`src/rtl/pred_btb.sv`:
```
// Branch-target buffer with 2-bit direction counters, one-cycle registered prediction
// and push of taken targets into the buffer of predictions (BOP).
module pred_btb #(
   parameter int ENTRIES = 16,
   parameter int TAG_W   = 8,
   parameter int ADDR_W  = 30
) (
   input  logic              s_clk_i,
   input  logic              s_reset_i,
   input  logic              s_flush_i,
   input  logic              s_look_i,
   input  logic [ADDR_W-1:0] s_look_addr_i,
   input  logic              s_bop_full_i,
   input  logic              s_upd_i,
   input  logic [ADDR_W-1:0] s_upd_addr_i,
   input  logic [ADDR_W-1:0] s_upd_target_i,
   input  logic              s_upd_taken_i,
   output logic              s_pred_valid_o,
   output logic              s_pred_taken_o,
   output logic [ADDR_W-1:0] s_pred_target_o,
   output logic              s_bop_push_o,
   output logic [ADDR_W-1:0] s_bop_data_o
);

   localparam int IDX_W = $clog2(ENTRIES);

   logic              r_valid  [ENTRIES];
   logic [TAG_W-1:0]  r_tag    [ENTRIES];
   logic [ADDR_W-1:0] r_target [ENTRIES];
   logic [1:0]        r_ctr    [ENTRIES];

   logic              r_look_q;
   logic              r_taken_q;
   logic [ADDR_W-1:0] r_target_q;

   logic [IDX_W-1:0]  w_look_idx;
   logic [TAG_W-1:0]  w_look_tag;
   logic              w_look_hit;
   logic [IDX_W-1:0]  w_upd_idx;
   logic [TAG_W-1:0]  w_upd_tag;
   logic              w_upd_hit;

   assign w_look_idx = s_look_addr_i[IDX_W-1:0];
   assign w_look_tag = s_look_addr_i[IDX_W+TAG_W-1:IDX_W];
   assign w_look_hit = r_valid[w_look_idx] && (r_tag[w_look_idx] == w_look_tag);

   assign w_upd_idx  = s_upd_addr_i[IDX_W-1:0];
   assign w_upd_tag  = s_upd_addr_i[IDX_W+TAG_W-1:IDX_W];
   assign w_upd_hit  = r_valid[w_upd_idx] && (r_tag[w_upd_idx] == w_upd_tag);

   // Address bits above the tag do not take part in the lookup.
   if (IDX_W + TAG_W < ADDR_W) begin : g_hi_bits
      logic w_unused_hi;
      assign w_unused_hi = ^{s_look_addr_i[ADDR_W-1:IDX_W+TAG_W],
                             s_upd_addr_i[ADDR_W-1:IDX_W+TAG_W]};
   end

   // Lookup reads pre-update contents; a lookup during flush is dropped.
   always_ff @(posedge s_clk_i) begin
      if (s_reset_i) begin
         r_look_q   <= 1'b0;
         r_taken_q  <= 1'b0;
         r_target_q <= '0;
      end else begin
         r_look_q   <= s_look_i & ~s_flush_i;
         r_taken_q  <= w_look_hit & r_ctr[w_look_idx][1];
         r_target_q <= w_look_hit ? r_target[w_look_idx] : '0;
      end
   end

   always_ff @(posedge s_clk_i) begin
      if (s_reset_i) begin
         for (int i = 0; i < ENTRIES; i++) begin
            r_valid[i] <= 1'b0;
            r_ctr[i]   <= 2'b00;
         end
      end else if (s_upd_i) begin
         if (w_upd_hit) begin
            if (s_upd_taken_i) begin
               if (r_ctr[w_upd_idx] != 2'b11) r_ctr[w_upd_idx] <= r_ctr[w_upd_idx] + 2'd1;
               r_target[w_upd_idx] <= s_upd_target_i;
            end else if (r_ctr[w_upd_idx] != 2'b00) begin
               r_ctr[w_upd_idx] <= r_ctr[w_upd_idx] - 2'd1;
            end
         end else if (s_upd_taken_i) begin
            // Allocation starts weakly taken so one not-taken flips it.
            r_valid[w_upd_idx]  <= 1'b1;
            r_tag[w_upd_idx]    <= w_upd_tag;
            r_target[w_upd_idx] <= s_upd_target_i;
            r_ctr[w_upd_idx]    <= 2'b10;
         end
      end
   end

   // A full BOP demotes a taken prediction; fetch simply continues sequentially.
   assign s_pred_valid_o  = r_look_q & ~s_flush_i;
   assign s_pred_taken_o  = s_pred_valid_o & r_taken_q & ~s_bop_full_i;
   assign s_bop_push_o    = s_pred_taken_o;
   assign s_pred_target_o = r_target_q;
   assign s_bop_data_o    = r_target_q;

endmodule

```
`config.mk`:
```
export PLATFORM = ihp-sg13g2
export DESIGN_NAME = pred_btb
export DESIGN_NICKNAME = d
export VERILOG_FILES = /design/src/rtl/pred_btb.sv
export SDC_FILE = /design/constraint.sdc
export NUM_CORES = 1
export LEC_CHECK = 0
export BUFFER_PORTS_ARGS = -buffer_cell sg13g2_buf_2
export CORE_UTILIZATION = 45
export CTS_CLUSTER_SIZE = 7
export DETAILED_ROUTE_END_ITERATION = 10
export GPL_TIMING_DRIVEN = 1
export MAX_ROUTING_LAYER = Metal4
export PLACE_DENSITY_LB_ADDON = 0.08
export SYNTH_ARGS = -nofsm -noshare
export SYNTH_HDL_FRONTEND = slang
export SYNTH_SLANG_ARGS = --single-unit
```
`constraint.sdc`:
```
create_clock -name s_clk_i -period 3.9 [get_ports s_clk_i]
set_input_delay 0.78 -clock s_clk_i [delete_from_list [all_inputs] [get_ports s_clk_i]]
set_output_delay 0.78 -clock s_clk_i [all_outputs]
set_load 0.03 [all_outputs]
```
==> flow_summary.toml <==
[timing]
period_minus_slack_ns = 3.02
clock_skew_ns = 0.0154
timing.fmax_ghz = 0.331
tightestPinTransition_ns = 0.652
fin_setup_tns_ns = 0
rsz0062_at_grt = "false"
slew_headroom_pct = 74.0
setup_viol = 0
slew_violations = 0
fin_crit_sh_pct = 77.4
fin_worst_hold_slack_ns = 0.297
fanout_violations = 1
hold_violations = 0

[grt]
grt_max_degree = 17
grt_pass1_vias = 22000
overflow = 0
antenna_found_initial = 0
grt_use_total_pct = 12.8
grt_pass1_wl_mm = 174

[synth]
synth_top_cell_by_area = "dfrbpq_1"
synth-seq-cells = 688
yosys_warnings = 1
syn_inst = 2278
synth_top_area_share_pct = 55.4
yosys.cell_types.count = 34
syn_area_um2 = 60800
netlist_top_cells_area = "dfrbpq_1 (55%), mux2_1 (17%), mux4_1 (15%)"
synth-seq-area-share_pct = 55.4
avgSynthCellArea_um2 = 26.7

[placed_design]
hpwl_mm = 85.9
gp_congestion = 0.570
placed_area_um2 = 66200
port_buffers = 123

[setup_path]
crit_fanout = 8
end_kind = "flop"
crit_end = "r_ctr[15][1]"
reg2reg_from = "r_tag[12][4]"
crit_required_ns = 4.13
arrival_ns = 3.25
startpoint_type = "input pin"
crit_type = "input pin to flop"
reg2reg_setup_slack_ns = 1.63
r2r_end = "r_ctr[0][1]"
crit_start = "s_upd_addr_i[1]"
rr_worst_depth = 10

[cts]
cts_resized = 0
cts-root-buf = "buf_16"
cts_buffers = 116
clock_latency_ns = 0.36
cts_buffer_depth = 3
post-cts-setup-buffers = 0
htree_levels = 4
cts_tree = "built"
cts-hold-fix-buffers = 0
numClockSinks = 688
cts.clk_slew.worst_paths_ns = 0.03

[floorplanning]
start_util_pct = 45.6
taps = 0
die_area_um2 = 162000
rows = 96
core_area_um2 = 133000
die_h_um = 403
die_x_um = 403
io_pins = 160

[cells_and_area]
area_delta_synth_final_pct = 18.5
layout.nets = 3325
layout-drive-gt1-share_pct = 9.97
num_antenna_cells = 0
final_cell_area_um2 = 72100

[routing]
viasPerCell = 6.09
vias = 19700
ant_nets = 0
wl_per_cell_um = 36.1
drcViolationCount = 0
drt_pre_antenna_iters = 5
drt_iter0_markers = 748
metal3_length_mm = 53.5
wl_metal2_mm = 62.2
routed_wl_mm = 117
wl_metal4_mm = 1.39

[pwr]
peakVddDrop_mv = 9.23
p_leak_nw = 4340
power_density_nw_per_um2 = 270

[job]
cap_violations = 0

[worst_hold_path]
hold_path_class = "flop to flop"

[outcome]
status = "complete, but fails checks"
failed_checks = "fanout limit"
-- worst min path at each step --
stage	start	end	slack, ns	cells after the start
after floorplan	r_tag[10][3]	r_tag[10][3]	0.27	2
after global routing	r_tag[12][6]	r_tag[12][6]	0.31	2
after global placement	r_tag[0][2]	r_tag[0][2]	0.28	2
final	r_tag[12][6]	r_tag[12][6]	0.30	2
after CTS	r_tag[12][6]	r_tag[12][6]	0.30	2
after detailed placement	r_tag[12][6]	r_tag[12][6]	0.29	2
-- metrics by stage --
step                      utilization, %  setup WS [ns]  instances  power, mW
after floorplan                        -           1.51       2965       12.1
after global routing                54.1          0.728       3240       20.0
final                               54.1          0.883       3240       19.5
after global placement              49.7          0.517       3110       12.4
after detailed placement            49.7          0.548       3110       12.5
after CTS                           54.1          0.950       3240       19.6
-- cell families (layout without fill, tap and decap cells) --
kind of cell | after synthesis | in the layout | synth area share [%]
other | 1 | 688 | 0.0119
DFF | 688 | 688 | 55.4
muxes | 814 | 814 | 32.2
AOI/OAI and AO/OA | 181 | 181 | 3.01
and+or+nand+nor | 262 | 262 | 3.59
buffers and inverters | 311 | 586 | 5.32
xor gates and xnor gates | 21 | 21 | 0.501
-- Yosys cell counts --
library cell / instances
a21o_1: 30
a21o_2: 4
a21oi_1: 14
a21oi_2: 7
a221oi_1: 2
a22oi_1: 5
and2_1: 9
and4_1: 2
buf_1: 156
buf_16: 11
buf_2: 81
buf_4: 17
buf_8: 20
dfrbpq_1: 688
inv_1: 24
inv_4: 2
mux2_1: 574
mux4_1: 240
nand2_1: 90
nand2_2: 13
nand2b_1: 19
nand3_1: 8
nand3b_1: 4
nand4_1: 6
nor2_1: 57
nor2b_1: 44
nor3_1: 3
nor3_2: 1
nor4_1: 3
o21ai_1: 119
or2_1: 3
tiehi: 1
xnor2_1: 11
xor2_1: 10
-- power breakdown --
part | internal [mW] | switching [mW]
Combinational | 0.902 | 0.541
Sequential | 10.7 | 0.310
Clock | 4.82 | 2.26
Total | 16.4 | 3.11
-- worst max-delay path: stages --
cell	delay [ns]
buf_2	0.13
buf_2	0.22
buf_1	0.26
mux4_1	0.20
mux2_1	0.14
xnor2_1	0.08
nand4_1	0.12
o21ai_1	0.11
nand4_1	0.21
buf_2	0.19
buf_1	0.17
buf_1	0.13
buf_1	0.18
o21ai_1	0.13
o21ai_1	0.07
a21o_1	0.12
-- layout make-up --
cell class	count	area (um2)
Clock buffer	130	5900
Fill cell	6706	61100
Inverter	26	152
Multi-Input combinational cell	1278	23900
Sequential cell	688	33700
Tie cell	688	4990
Timing Repair Buffer	430	3480
-- placed cells by master, fill, tap and decap left out, drive strengths merged, types with 4 or more instances in the layout --
cell type	count
a21o	34
a21oi	21
a22oi	5
and2	9
buf	560
dfrbpq	688
inv	26
mux2	574
mux4	240
nand2	103
nand2b	19
nand3	8
nand3b	4
nand4	6
nor2	57
nor2b	44
nor3	4
o21ai	119
tiehi	688
xnor2	11
xor2	10
-- state kept, by name, indices dropped and copies added, names as in the netlist --
name          flops
r_target        480
r_tag           128
r_ctr            32
s_bop_data_o     30
r_valid          16
r_look_q          1
r_taken_q         1
-- metal layers --
layer	global-route usage, %	share of wire (%)	vias up
Metal1	-	-	10300
Metal2	22.1	53	9272
Metal3	15.7	46	169
Metal4	0.0722	1.2	0
Metal5	-	0	-
(Power assumes the default switching activity.)
